File: src/rtl/alu_pkg.sv
`default_nettype none
// ============================================================================
// Module   : alu_pkg
// Purpose  : Shared ALU operation encoding and ALU sequencer state type.
// Revision : 1.0 - initial release
// ============================================================================
package alu_pkg;

    typedef enum logic [1:0] {
        ALU_ADD = 2'b00,
        ALU_SUB = 2'b01,
        ALU_MUL = 2'b10,
        ALU_DIV = 2'b11
    } alu_op_t;

    // Distinct labels from alu_op_t since both enums live in this package.
    typedef enum logic [1:0] {
        ALU_ST_IDLE = 2'b00,
        ALU_ST_MUL  = 2'b01,
        ALU_ST_DIV  = 2'b10
    } alu_state_t;

endpackage
`default_nettype wire

File: src/rtl/alu_divider.sv
`default_nettype none
// ============================================================================
// Module   : alu_divider
// Purpose  : Restoring unsigned divider, one quotient bit per cycle, MSB first.
// Revision : 1.0 - initial release
// ============================================================================
module alu_divider #(
    parameter int REG_SIZE = 8
) (
    input  logic                clk,
    input  logic                rst,
    input  logic                start,
    input  logic [REG_SIZE-1:0] dividend,
    input  logic [REG_SIZE-1:0] divisor,
    output logic [REG_SIZE-1:0] quotient,
    output logic                done
);

    localparam int                 c_cnt_w = $clog2(REG_SIZE + 1);
    localparam logic [c_cnt_w-1:0] c_last  = c_cnt_w'(REG_SIZE - 1);

    logic [REG_SIZE-1:0] r_rem;
    logic [REG_SIZE-1:0] r_quo;
    logic [REG_SIZE-1:0] r_dsr;
    logic [c_cnt_w-1:0]  r_cnt;
    logic                r_active;

    logic [REG_SIZE:0]   w_shift;
    logic [REG_SIZE:0]   w_diff;
    logic                w_fits;
    logic [REG_SIZE-1:0] w_rem_next;
    logic [REG_SIZE-1:0] w_quo_next;

    // The borrow out of the trial subtraction decides the quotient bit.
    assign w_shift    = {r_rem, r_quo[REG_SIZE-1]};
    assign w_diff     = w_shift - {1'b0, r_dsr};
    assign w_fits     = ~w_diff[REG_SIZE];
    assign w_rem_next = w_fits ? w_diff[REG_SIZE-1:0] : w_shift[REG_SIZE-1:0];
    assign w_quo_next = {r_quo[REG_SIZE-2:0], w_fits};

    // Final quotient is presented combinationally during the last iteration.
    assign quotient = w_quo_next;
    assign done     = r_active && (r_cnt == c_last);

    always_ff @(posedge clk) begin
        if (rst) begin
            r_rem    <= '0;
            r_quo    <= '0;
            r_dsr    <= '0;
            r_cnt    <= '0;
            r_active <= 1'b0;
        end else if (start) begin
            r_rem    <= '0;
            r_quo    <= dividend;
            r_dsr    <= divisor;
            r_cnt    <= '0;
            r_active <= 1'b1;
        end else if (r_active) begin
            r_rem <= w_rem_next;
            r_quo <= w_quo_next;
            r_cnt <= r_cnt + c_cnt_w'(1);
            if (r_cnt == c_last) begin
                r_active <= 1'b0;
            end
        end
    end

endmodule
`default_nettype wire

File: src/rtl/alu.sv
`default_nettype none
// ============================================================================
// Module   : alu
// Purpose  : Multi-cycle unsigned ALU: 1-cycle ADD/SUB, iterative MUL and DIV.
// Revision : 1.0 - initial release
// ============================================================================
module alu
    import alu_pkg::*;
#(
    parameter int REG_SIZE = 8
) (
    input  logic                clk,
    input  logic                rst,
    input  logic [1:0]          alu_operation,
    input  logic [REG_SIZE-1:0] alu_op1,
    input  logic [REG_SIZE-1:0] alu_op2,
    input  logic                alu_req,
    output logic                alu_done,
    output logic [REG_SIZE-1:0] alu_res,
    output logic                alu_busy,
    output logic                alu_dz
);

    localparam int                 c_cnt_w = $clog2(REG_SIZE + 1);
    localparam logic [c_cnt_w-1:0] c_last  = c_cnt_w'(REG_SIZE - 1);

    alu_state_t          r_state;
    logic [REG_SIZE-1:0] r_acc;
    logic [REG_SIZE-1:0] r_mcand;
    logic [REG_SIZE-1:0] r_mplier;
    logic [c_cnt_w-1:0]  r_cnt;

    alu_op_t             w_op;
    logic [REG_SIZE-1:0] w_acc_next;
    logic                w_div_start;
    logic [REG_SIZE-1:0] w_div_quo;
    logic                w_div_done;

    assign w_op        = alu_op_t'(alu_operation);
    assign w_acc_next  = r_mplier[0] ? (r_acc + r_mcand) : r_acc;
    assign w_div_start = (r_state == ALU_ST_IDLE) && alu_req &&
                         (w_op == ALU_DIV) && (alu_op2 != '0);

    alu_divider #(
        .REG_SIZE (REG_SIZE)
    ) u_divider (
        .clk      (clk),
        .rst      (rst),
        .start    (w_div_start),
        .dividend (alu_op1),
        .divisor  (alu_op2),
        .quotient (w_div_quo),
        .done     (w_div_done)
    );

    always_ff @(posedge clk) begin
        if (rst) begin
            r_state  <= ALU_ST_IDLE;
            r_acc    <= '0;
            r_mcand  <= '0;
            r_mplier <= '0;
            r_cnt    <= '0;
            alu_done <= 1'b0;
            alu_res  <= '0;
            alu_busy <= 1'b0;
            alu_dz   <= 1'b0;
        end else begin
            alu_done <= 1'b0;
            case (r_state)
                ALU_ST_IDLE: begin
                    if (alu_req) begin
                        case (w_op)
                            ALU_ADD: begin
                                alu_res  <= alu_op1 + alu_op2;
                                alu_dz   <= 1'b0;
                                alu_done <= 1'b1;
                            end
                            ALU_SUB: begin
                                alu_res  <= alu_op1 - alu_op2;
                                alu_dz   <= 1'b0;
                                alu_done <= 1'b1;
                            end
                            ALU_MUL: begin
                                r_acc    <= '0;
                                r_mcand  <= alu_op1;
                                r_mplier <= alu_op2;
                                r_cnt    <= '0;
                                alu_busy <= 1'b1;
                                r_state  <= ALU_ST_MUL;
                            end
                            ALU_DIV: begin
                                if (alu_op2 == '0) begin
                                    alu_res  <= '1;
                                    alu_dz   <= 1'b1;
                                    alu_done <= 1'b1;
                                end else begin
                                    alu_busy <= 1'b1;
                                    r_state  <= ALU_ST_DIV;
                                end
                            end
                            default: ;
                        endcase
                    end
                end
                ALU_ST_MUL: begin
                    // Shift-add, multiplier consumed LSB first; high bits fall off.
                    r_acc    <= w_acc_next;
                    r_mcand  <= {r_mcand[REG_SIZE-2:0], 1'b0};
                    r_mplier <= {1'b0, r_mplier[REG_SIZE-1:1]};
                    r_cnt    <= r_cnt + c_cnt_w'(1);
                    if (r_cnt == c_last) begin
                        alu_res  <= w_acc_next;
                        alu_dz   <= 1'b0;
                        alu_done <= 1'b1;
                        alu_busy <= 1'b0;
                        r_state  <= ALU_ST_IDLE;
                    end
                end
                ALU_ST_DIV: begin
                    if (w_div_done) begin
                        alu_res  <= w_div_quo;
                        alu_dz   <= 1'b0;
                        alu_done <= 1'b1;
                        alu_busy <= 1'b0;
                        r_state  <= ALU_ST_IDLE;
                    end
                end
                default: begin
                    alu_busy <= 1'b0;
                    r_state  <= ALU_ST_IDLE;
                end
            endcase
        end
    end

endmodule
`default_nettype wire
File: config.mk
export PLATFORM = ihp-sg13g2
export DESIGN_NAME = alu
export DESIGN_NICKNAME = d
export VERILOG_FILES = /design/src/rtl/alu_pkg.sv /design/src/rtl/alu_divider.sv /design/src/rtl/alu.sv
export SDC_FILE = /design/constraint.sdc
export NUM_CORES = 1
export LEC_CHECK = 0
export ABC_CLOCK_PERIOD_IN_PS = 2150
export BUFFER_PORTS_ARGS = -buffer_cell sg13g2_buf_2
export CORE_MARGIN = 30
export CORE_UTILIZATION = 63
export DETAILED_ROUTE_END_ITERATION = 8
export PLACE_DENSITY = 0.83
export SYNTH_ARGS = -nofsm -noshare
export SYNTH_HDL_FRONTEND = slang
export SYNTH_HIERARCHICAL = 1
export SYNTH_SLANG_ARGS = --single-unit
File: constraint.sdc
create_clock -name clk -period 2.15 [get_ports clk]
set_input_delay 0.1075 -clock clk [delete_from_list [all_inputs] [get_ports clk]]
set_output_delay 0.1075 -clock clk [all_outputs]
set_load 0.01 [all_outputs]
# Word-level counts from Yosys, hierarchy flattened
# Index checks and enable logic that the tools add are counted.
[op_classes]
addsub = 6
n_eq_ne = 16
muxes = 47
bitwise = 1
n_reduce_logical = 17
[ops]
columns = ["op", "count"]
rows = [
  ["two-way mux 8 bit", 14],
  ["case mux 8 bit (2 select lines)", 3],
  ["case mux 8 bit (3 select lines)", 2],
  ["adder 8 bit", 2],
  ["two-way mux 1 bit", 13],
  ["AND reduction 6 bit", 2],
  ["case mux 1 bit (3 select lines)", 3],
  ["subtractor 9 x 8 -> 9 bit", 1],
  ["adder 4 x 1 -> 4 bit (second input constant)", 2],
  ["== test 4 x 3 -> 1 bit (second input constant)", 2],
  ["zero test 8 bit", 1],
  ["two-way mux 2 bit", 4],
  ["two-way mux 4 bit", 2],
  ["case mux 4 bit (2 select lines)", 1],
  ["nonzero test 8 bit", 1],
  ["subtractor 8 bit", 1],
  ["== test 2 bit (second input constant)", 3],
  ["!= test 3 x 2 -> 1 bit (second input constant)", 2],
  ["case mux 1 bit (2 select lines)", 3],
  ["case mux 2 bit (3 select lines)", 1],
  ["AND reduction 5 bit", 1],
  ["== test 2 x 1 -> 1 bit (second input constant)", 2],
  ["logical AND 1 bit", 4],
  ["zero test 2 bit", 2],
  ["other kinds (11)", 15],
]
[word_totals]
register_bits = 70
inputBits = 21
output_inout_bits = 11
word_cells = 101

# Longest topological paths before layout
# Gate-level depths: netlist of run 1.
[logic_depth]
word_depth = 5
mapped_depth = 15
ltp_nobuf = 12

# Hierarchy
# Netlist of run 1, hierarchy kept.
[by_module_without_submodules]
columns = ["mod", "instances", "cells_each", "area_per_inst_um2", "seq_area_each_um2"]
rows = [
  ["alu", 1, 476, 6221.4, 2008.5],
  ["alu_divider", 1, 277, 3766.4, 1420.7],
]

# Worst setup path after synthesis of run 1
# No wires, ideal clock.
[synth_path]
path_type = "input-to-reg"
start = "input alu_op2[0]"
end = "register u_divider.r_rem[7]"
setup_ps = 128
arrival_ps = 1629
required_time_ps = 2022
path_slack_ps = 394
stages = 15
path_buffers = 3
path_cell_list = "buf_8 -> or4_1 -> buf_4 -> nor4_2 -> nand2b_1 -> nand4_1 -> inv_1 -> buf_1 -> nor2_2 -> nand2_1 -> a221oi_1 -> nor2b_1 -> mux2_2 -> o21ai_1 -> a22oi_1"
[synth_via]
elab_chain_len = 3
[synth_rtl]
columns = ["element", "line_no", "text"]
rows = [
  ["start: declaration", "alu.sv:16", "input logic [REG_SIZE-1:0] alu_op2,"],
  ["nonzero test 8 bit", "alu.sv:42", "(w_op == ALU_DIV) && (alu_op2 != '0);"],
  ["logical AND 1 bit", "alu.sv:42", ""],
  ["named net w_div_start", "alu.sv:35", "logic w_div_start;"],
  ["OR reduction 2 bit (no line)", "-", ""],
  ["end signal: assignment", "alu_divider.sv:59", "r_rem <= w_rem_next;"],
  ["end: declaration", "alu_divider.sv:22", "logic [REG_SIZE-1:0] r_rem;"],
]
# The timed path passes the listed nets, and every way through them passes these cells.
# A chain may end at the register's enable or synchronous reset.

# Worst setup path after layout of run 1
[layout_path]
start = "input alu_op2[0]"
end = "register alu_res[6]"
[layout_via]
elab_chain_len = 4
elab_cells_between_ends = 8
classes_between = "2 x add/sub; 1 x eq/ne; 3 x mux; 2 x reduce/logical"
[layout_rtl]
columns = ["element", "line_no", "text"]
rows = [
  ["subtractor 8 bit / adder 8 bit (equally long branches)", "alu.sv:79, alu.sv:74", ""],
  ["case mux 8 bit (3 select lines)", "alu.sv:72", "case (w_op)"],
  ["two-way mux 8 bit", "alu.sv:71", "if (alu_req) begin"],
  ["case mux 8 bit (3 select lines)", "alu.sv:69", "case (r_state)"],
  ["end signal: assignment", "alu.sv:74", "alu_res <= alu_op1 + alu_op2;"],
  ["end signal: assignment", "alu.sv:79", "alu_res <= alu_op1 - alu_op2;"],
  ["end signal: assignment", "alu.sv:112", "alu_res <= w_acc_next;"],
  ["end: declaration", "alu.sv:19", "output logic [REG_SIZE-1:0] alu_res,"],
]
# Parallel ways exist; a longest one is shown, timed or not. The select of a mux whose other input is x is not followed.

==> impl_metrics.prom, run 1 <==
# TYPE chip_impl_metric gauge
chip_impl_info{name="synth_top_area_cell",value="dfrbpq_1"} 1
chip_impl_metric{name="detail_route.wl_per_cell",unit="um"} 23.7
chip_impl_metric{name="design_power_total",unit="mW"} 3.48
chip_impl_info{name="path_cells",value="dlygate4sd3_1, buf_2, buf_1, inv_1, nor3_1, a22oi_1, a21oi_1, or4_1, nand4_1, a21oi_1, nand3b_1, a21oi_1, o21ai_1"} 1
chip_impl_metric{name="floorplan.tapcells",unit=""} 0
chip_impl_info{name="tritoncts",value="done"} 1
chip_impl_metric{name="power_per_cell_area",unit="nW/um^2"} 314
chip_impl_metric{name="yosys_warnings",unit=""} 4
chip_impl_metric{name="setup_skew_after_layout",unit="ps"} 5.06
chip_impl_metric{name="first_global_vias",unit=""} 5287
chip_impl_metric{name="power.ir.vdd_worst",unit="mV"} 10.9
chip_impl_metric{name="finalSetupViolCount",unit=""} 0
chip_impl_metric{name="clock.fmax",unit="MHz"} 516
chip_impl_metric{name="postCtsHoldBufs",unit=""} 6
chip_impl_metric{name="antenna_found_initial",unit=""} 0
chip_impl_metric{name="avgSynthCellArea",unit="um^2"} 13.3
chip_impl_metric{name="h-tree-depth",unit=""} 4
chip_impl_metric{name="ys_seq_elements",unit=""} 70
chip_impl_metric{name="critical_path_required",unit="ps"} 2360
chip_impl_metric{name="hold_viol_final",unit=""} 0
chip_impl_info{name="worst_hold_check_path_type",value="in -> reg"} 1
chip_impl_metric{name="io_buffers",unit=""} 31
chip_impl_metric{name="routed_wl",unit="um"} 20800
chip_impl_metric{name="grt_usage",unit=""} 0.0811
chip_impl_metric{name="floorplan.core_area",unit="um^2"} 15600
chip_impl_metric{name="post_synth_inst_count",unit=""} 753
chip_impl_metric{name="drt_first_iter_violations",unit=""} 519
chip_impl_info{name="cp_slowest_cell",value="dlygate4sd3_1"} 1
chip_impl_metric{name="die_h",unit="um"} 186
chip_impl_info{name="critical_path.endpoint_type",value="flip-flop"} 1
chip_impl_metric{name="worst_setup_hold_path_clk_slew",unit="ps"} 30
chip_impl_metric{name="slew-limit-headroom",unit=""} 0.845
chip_impl_metric{name="cts.path.max_buffers",unit=""} 2
chip_impl_metric{name="clock_insertion_delay_at_the_later_pin_of_the_skew_report",unit="ps"} 330
chip_impl_metric{name="synth.cell_area",unit="um^2"} 9990
chip_impl_metric{name="max_cap_viol_count",unit=""} 0
chip_impl_metric{name="starting_utilization_of_the_core_area",unit=""} 0.639
chip_impl_metric{name="p_leak",unit="nW"} 335
chip_impl_metric{name="synth_top_area_frac",unit=""} 0.343
chip_impl_info{name="setup.worst_path.class",value="in -> reg"} 1
chip_impl_metric{name="synthDistinctLibCells",unit=""} 40
chip_impl_metric{name="ios",unit=""} 32
chip_impl_metric{name="grt_start_max_net_pins",unit=""} 17
chip_impl_metric{name="timing_max_transition_violations_final",unit=""} 0
chip_impl_metric{name="detailedRoute.firstPassIterationCount",unit=""} 4
chip_impl_metric{name="post_route_drc",unit=""} 0
chip_impl_metric{name="worst_path_largest_cell_delay",unit="ps"} 360
chip_impl_metric{name="timing.final.crit_share",unit=""} 0.901
chip_impl_metric{name="number_of_clock_buffers_inserted_by_tritoncts",unit=""} 17
chip_impl_metric{name="cts.sinks",unit=""} 70
chip_impl_metric{name="dieWidth",unit="um"} 186
chip_impl_metric{name="postCtsSetupBuffers",unit=""} 0
chip_impl_metric{name="avgViaCountPerCell",unit=""} 6.44
chip_impl_metric{name="period_needed",unit="ps"} 1940
chip_impl_info{name="outcome",value="finished with violations"} 1
chip_impl_metric{name="grt_pass1_wl",unit="um"} 33300
chip_impl_metric{name="area_growth",unit="%"} 10.8
chip_impl_metric{name="worstPathMaxFanout",unit=""} 8
chip_impl_metric{name="floorplan.die_area",unit="um^2"} 34600
chip_impl_info{name="ctsRootBufferMaster",value="buf_4"} 1
chip_impl_metric{name="cts.repair.resized",unit=""} 0
chip_impl_metric{name="num_vias",unit=""} 5653
chip_impl_metric{name="core.rowCount",unit=""} 33
chip_impl_metric{name="worstPathArrival",unit="ps"} 2150
chip_impl_info{name="mostFrequentLayoutCells",value="nand2_1, a21oi_1, nor2_1"} 1
chip_impl_info{name="leading_cell_types_by_total_area_after_synthesis",value="dfrbpq_1, a21oi_1, nand2_1"} 1
chip_impl_metric{name="worst-slew-pin-transition",unit="ps"} 388
chip_impl_metric{name="hpwl",unit="um"} 16500
chip_impl_info{name="cell_with_the_most_instances_on_the_worst_path",value="a21oi_1"} 1
chip_impl_metric{name="antenna_cells",unit=""} 0
chip_impl_info{name="setup_repair_after_global_routing_missed_its_margin",value="no"} 1
chip_impl_info{name="failing_checks",value="fanout limit"} 1
chip_impl_info{name="worst_setup_path_start_kind",value="input pin"} 1
chip_impl_metric{name="gp_congestion",unit=""} 0.479
chip_impl_metric{name="global_route_overflow",unit=""} 0
chip_impl_metric{name="finish.net_count",unit=""} 891
chip_impl_metric{name="ys_seq_area_frac",unit=""} 0.343
chip_impl_metric{name="drive_above_1_share",unit=""} 0.0786
chip_impl_info{name="most_common_library_cell_in_the_layout_ignoring_fill_and_taps",value="nand2_1"} 1
chip_impl_metric{name="final.setup.tns",unit="ps"} 0
chip_impl_metric{name="count_of_antenna_violating_nets_left_after_detailed_routing",unit=""} 0
chip_impl_metric{name="pins_over_their_fanout_limit",unit=""} 1
## kinds of logic (layout without fill, tap and decap cells)
logic type      after synthesis  after routing  synth area share
simple gates                355            355             0.316
xor+xnor                     39             39            0.0567
flops                        70             70             0.343
mux                          10             10            0.0191
compound gates              184            184             0.181
buf+inv                      93            150            0.0823
other cells                   2             70           0.00145
## registers in the layout, indices dropped and copies added, names as in the netlist, 8 cells and up
name / flops
r_acc: 8
u_divider/r_rem: 8
u_divider/r_quo: 8
r_mcand: 8
u_divider/r_dsr: 8
alu_res: 8
r_mplier: 8
## where the power goes
group          total, mW  switching, mW  internal, mW
sequential          1.90         0.0426          1.86
clock              0.962          0.387         0.574
combinational      0.615          0.387         0.228
total               3.48          0.817          2.66
## critical path: cells and delay by family
family | cells | cell delay [ps]
AO/OA/AOI/OAI | 5 | 570
buffers and inverters | 4 | 700
AND/OR/NAND/NOR | 4 | 770
## per-stage QoR
stage / util / cells / hold WS (ps) / instance area [um^2] / worst slack, ps
global route: 0.708 / 878 / 1.79 / 11100 / 98.3
finish: 0.708 / 878 / 13.3 / 11100 / 213
floorplan: - / 821 / 213 / 10500 / 394
CTS: 0.708 / 878 / 0.119 / 11100 / 269
detailed placement: 0.673 / 845 / 287 / 10500 / 297
global placement: 0.673 / 845 / 285 / 10500 / 385
## per-layer routing
| layer | vias to the layer above | wire [um] | global-route usage |
|---|---|---|---|
| Metal1 | 2812 | - | - |
| Metal3 | 263 | 8570 | 0.117 |
| Metal2 | 2576 | 10900 | 0.215 |
| Metal4 | 2 | 1300 | 0.00375 |
| Metal5 | - | 5 | 0 |
## path summary, 6_finish.rpt
kind / start / endpoint / slack [ps] / depth (start not counted)
setup reg to reg: r_mcand[1]$_SDFFE_PP0P_ / alu_res[6]$_SDFFE_PP0P_ / 380 / 10
hold / removal: alu_op2[1] / u_divider/r_dsr[1]$_SDFFE_PP0P_ / 10 / 3
hold reg to reg: alu_dz$_SDFFE_PP0P_ / alu_dz$_SDFFE_PP0P_ / 290 / 2
setup / recovery: alu_op2[0] / alu_res[6]$_SDFFE_PP0P_ / 210 / 13
## synthesized netlist by cell type (all sizes together)
cell type,number
and3,6
and2,9
nor3,24
o21ai,50
nand2,109
mux2,10
buf,66
nand2b,26
a22oi,12
nor2b,12
or3,7
nand3,31
nand3b,13
nor2,77
a21oi,99
or2,8
a221oi,17
inv,27
tiehi,2
or4,6
and4,3
xnor2,27
nand4,13
dfrbpq,70
nor4,11
xor2,12
a21o,6
## final cells by class
type	instances	area, um^2
inverter	27	149
sequential	70	3430
timing repair buffer	96	809
tie	70	508
fill	772	4560
clock inverter	10	54.4
clock buffer	17	392
multi-input combinational	588	5720
No activity file was read; power rests on OpenSTA's default activity.
==> inputs of run 2 (changes only) <==
--- a/config.mk
+++ b/config.mk
@@ -10,6 +10,7 @@
 export CORE_MARGIN = 30
 export CORE_UTILIZATION = 63
 export DETAILED_ROUTE_END_ITERATION = 8
+export GPL_TIMING_DRIVEN = 0
 export PLACE_DENSITY = 0.83
 export SYNTH_ARGS = -nofsm -noshare
 export SYNTH_HDL_FRONTEND = slang
==> impl_metrics.prom, run 2 (same netlist as run 1, synthesis figures left out) <==
# TYPE chip_impl_metric gauge
chip_impl_info{name="outcome",value="finished with violations"} 1
chip_impl_info{name="failing_checks",value="fanout limit"} 1
chip_impl_metric{name="p_leak",unit="nW"} 304
chip_impl_metric{name="grt_start_max_net_pins",unit=""} 17
chip_impl_metric{name="count_of_antenna_violating_nets_left_after_detailed_routing",unit=""} 0
chip_impl_metric{name="area_growth",unit="%"} 17.7
chip_impl_metric{name="drt_first_iter_violations",unit=""} 449
chip_impl_metric{name="h-tree-depth",unit=""} 4
chip_impl_metric{name="timing_max_transition_violations_final",unit=""} 0
chip_impl_metric{name="hold_viol_final",unit=""} 0
chip_impl_info{name="hold_path_startpoint",value="alu_op1[1]"} 1
chip_impl_metric{name="ios",unit=""} 32
chip_impl_metric{name="cts.sinks",unit=""} 70
chip_impl_metric{name="worst_setup_hold_path_clk_slew",unit="ps"} 40
chip_impl_metric{name="floorplan.die_area",unit="um^2"} 34600
chip_impl_metric{name="number_of_clock_buffers_inserted_by_tritoncts",unit=""} 17
chip_impl_metric{name="worstPathArrival",unit="ps"} 2250
chip_impl_metric{name="grt_usage",unit=""} 0.0903
chip_impl_info{name="cp_slowest_cell",value="dfrbpq_2"} 1
chip_impl_metric{name="timing.final.crit_share",unit=""} 0.949
chip_impl_metric{name="rr_worst_depth",unit=""} 17
chip_impl_metric{name="drive_above_1_share",unit=""} 0.100
chip_impl_info{name="most_common_library_cell_in_the_layout_ignoring_fill_and_taps",value="nand2_1"} 1
chip_impl_metric{name="cts.path.max_buffers",unit=""} 2
chip_impl_metric{name="io_buffers",unit=""} 28
chip_impl_metric{name="hpwl",unit="um"} 18200
chip_impl_metric{name="avgViaCountPerCell",unit=""} 6.33
chip_impl_metric{name="holdPathStages",unit=""} 3
chip_impl_info{name="worst_hold_check_path_type",value="in -> reg"} 1
chip_impl_metric{name="gp_congestion",unit=""} 0.495
chip_impl_metric{name="power.ir.vdd_worst",unit="mV"} 8.65
chip_impl_metric{name="grt_pass1_wl",unit="um"} 36200
chip_impl_metric{name="post_route_drc",unit=""} 0
chip_impl_metric{name="max_cap_viol_count",unit=""} 0
chip_impl_metric{name="floorplan.tapcells",unit=""} 0
chip_impl_metric{name="hold-worst-slack",unit="ps"} 22.0
chip_impl_metric{name="worst_path_largest_cell_delay",unit="ps"} 200
chip_impl_metric{name="global_route_overflow",unit=""} 0
chip_impl_info{name="mostFrequentLayoutCells",value="nand2_1, a21oi_1, buf_1"} 1
chip_impl_metric{name="reg2reg_setup_slack",unit="ps"} 110
chip_impl_metric{name="finalSetupViolCount",unit=""} 0
chip_impl_metric{name="first_global_vias",unit=""} 5650
chip_impl_metric{name="multiInputGateArea",unit="um^2"} 5740
chip_impl_info{name="rr_startpoint",value="u_divider/r_dsr[0]$_SDFFE_PP0P_"} 1
chip_impl_metric{name="finish.net_count",unit=""} 950
chip_impl_metric{name="pins_over_their_fanout_limit",unit=""} 1
chip_impl_info{name="cell_with_the_most_instances_on_the_worst_path",value="buf_4"} 1
chip_impl_info{name="hold-path-endpoint",value="u_divider/r_quo[1]$_SDFFE_PP0P_"} 1
chip_impl_metric{name="dieWidth",unit="um"} 186
chip_impl_metric{name="clock.fmax",unit="MHz"} 490
chip_impl_metric{name="clock_insertion_delay_at_the_later_pin_of_the_skew_report",unit="ps"} 340
chip_impl_metric{name="antenna_cells",unit=""} 0
chip_impl_metric{name="core.rowCount",unit=""} 33
chip_impl_metric{name="period_needed",unit="ps"} 2040
chip_impl_metric{name="final.setup.tns",unit="ps"} 0
chip_impl_metric{name="slew-limit-headroom",unit=""} 0.865
chip_impl_metric{name="layout.filler_cells",unit=""} 746
chip_impl_metric{name="critical_path_required",unit="ps"} 2360
chip_impl_metric{name="worstPathMaxFanout",unit=""} 8
chip_impl_metric{name="detailedRoute.firstPassIterationCount",unit=""} 5
chip_impl_info{name="path_cells",value="nor2b_2, a221oi_1, buf_2, o21ai_1, nand4_1, buf_4, buf_4, mux2_2, buf_8, buf_4, nor2_1, buf_1, a21oi_1, mux2_1, nand2_1, o21ai_1, nor2_1"} 1
chip_impl_metric{name="post-route-util",unit=""} 0.752
chip_impl_metric{name="antenna_found_initial",unit=""} 0
chip_impl_metric{name="design_power_total",unit="mW"} 3.58
chip_impl_info{name="timing.rr.end",value="alu_res[0]$_SDFFE_PP0P_"} 1
chip_impl_metric{name="power_per_cell_area",unit="nW/um^2"} 305
chip_impl_metric{name="final-seq-area",unit="um^2"} 3430
chip_impl_info{name="critical_path.endpoint_type",value="flip-flop"} 1
chip_impl_metric{name="setup_skew_after_layout",unit="ps"} 5.12
chip_impl_info{name="setup.worst_path.class",value="reg -> reg"} 1
chip_impl_info{name="ctsRootBufferMaster",value="buf_4"} 1
chip_impl_metric{name="cp_num_buf_inv",unit=""} 6
chip_impl_metric{name="floorplan.core_area",unit="um^2"} 15600
chip_impl_info{name="tritoncts",value="done"} 1
chip_impl_metric{name="routed_wl",unit="um"} 23400
chip_impl_info{name="worst_setup_path_start_kind",value="flip-flop"} 1
chip_impl_metric{name="die_h",unit="um"} 186
chip_impl_info{name="critical_path.top_delay_family",value="buffers and inverters"} 1
chip_impl_metric{name="num_vias",unit=""} 5934
chip_impl_metric{name="starting_utilization_of_the_core_area",unit=""} 0.639
chip_impl_metric{name="detail_route.wl_per_cell",unit="um"} 25.0
chip_impl_metric{name="worst-slew-pin-transition",unit="ps"} 337
[run 2: changes by cell type in the layout (fill, tap and decap cells not counted), sizes merged]
cell	previous run	this run
buf	107	162
dlygate4sd3	6	10
[run 2: how the worst max path moves through the flow]
| stage | startpoint | endpoint | cells past startpoint |
|---|---|---|---|
| 3_5_place_dp | alu_op2[0] | u_divider/r_rem[7]$_SDFFE_PP0P_ | 18 |
| 5_1_grt | u_divider/r_active$_SDFF_PP0_ | alu_res[7]$_SDFFE_PP0P_ | 12 |
| 2_1_floorplan | alu_op2[0] | u_divider/r_rem[7]$_SDFFE_PP0P_ | 15 |
| 3_3_place_gp | alu_op2[0] | u_divider/r_rem[7]$_SDFFE_PP0P_ | 16 |
| 4_1_cts | r_state[0]$_SDFFE_PP0P_ | u_divider/r_rem[5]$_SDFFE_PP0P_ | 12 |
| 6_report | u_divider/r_dsr[0]$_SDFFE_PP0P_ | alu_res[0]$_SDFFE_PP0P_ | 17 |
[run 2: per-layer routing]
layer / up-vias / wire length (um) / GRT usage
Metal1: 2935 / - / -
Metal5: - / 26 / 0
Metal2: 2653 / 11200 / 0.228
Metal4: 5 / 2040 / 0.00569
Metal3: 341 / 10100 / 0.138
[run 2: power breakdown]
group | switching [mW] | internal (mW)
Combinational | 0.428 | 0.285
Clock | 0.403 | 0.575
Sequential | 0.0339 | 1.86
Total | 0.865 | 2.72
[run 2: area by class of cell]
cell class | count | share of cell area
Sequential cell | 70 | 0.292
Buffer | 66 | 0.0574
Inverter | 27 | 0.0127
Tie cell | 70 | 0.0432
Clock buffer | 17 | 0.0333
Multi-Input combinational cell | 588 | 0.488
Timing Repair Buffer | 89 | 0.0687
Clock inverter | 10 | 0.00463
[run 2: timing repair]
action                                 4_1_cts  5_1_grt
resized for setup                            3        9
hold buffers                                 8        2
pin swaps                                    1        3
setup endpoints to repair                    2        8
setup buffers                                3        6
endpoints found under the hold margin        9        2
[run 2: tightest hold or removal path, stage by stage]
cell,delay [ps]
buf_2,100
a21oi_1,90
nor2_1,30
[run 2: per-stage QoR]
step	worst slack (ps)	cells	area (um^2)
final	111	937	11800
after global routing	-29.6	937	11800
after CTS	18.5	929	11600
after detailed placement	-364	891	11000
after global placement	-3.60	849	10700
after floorplan	394	821	10500
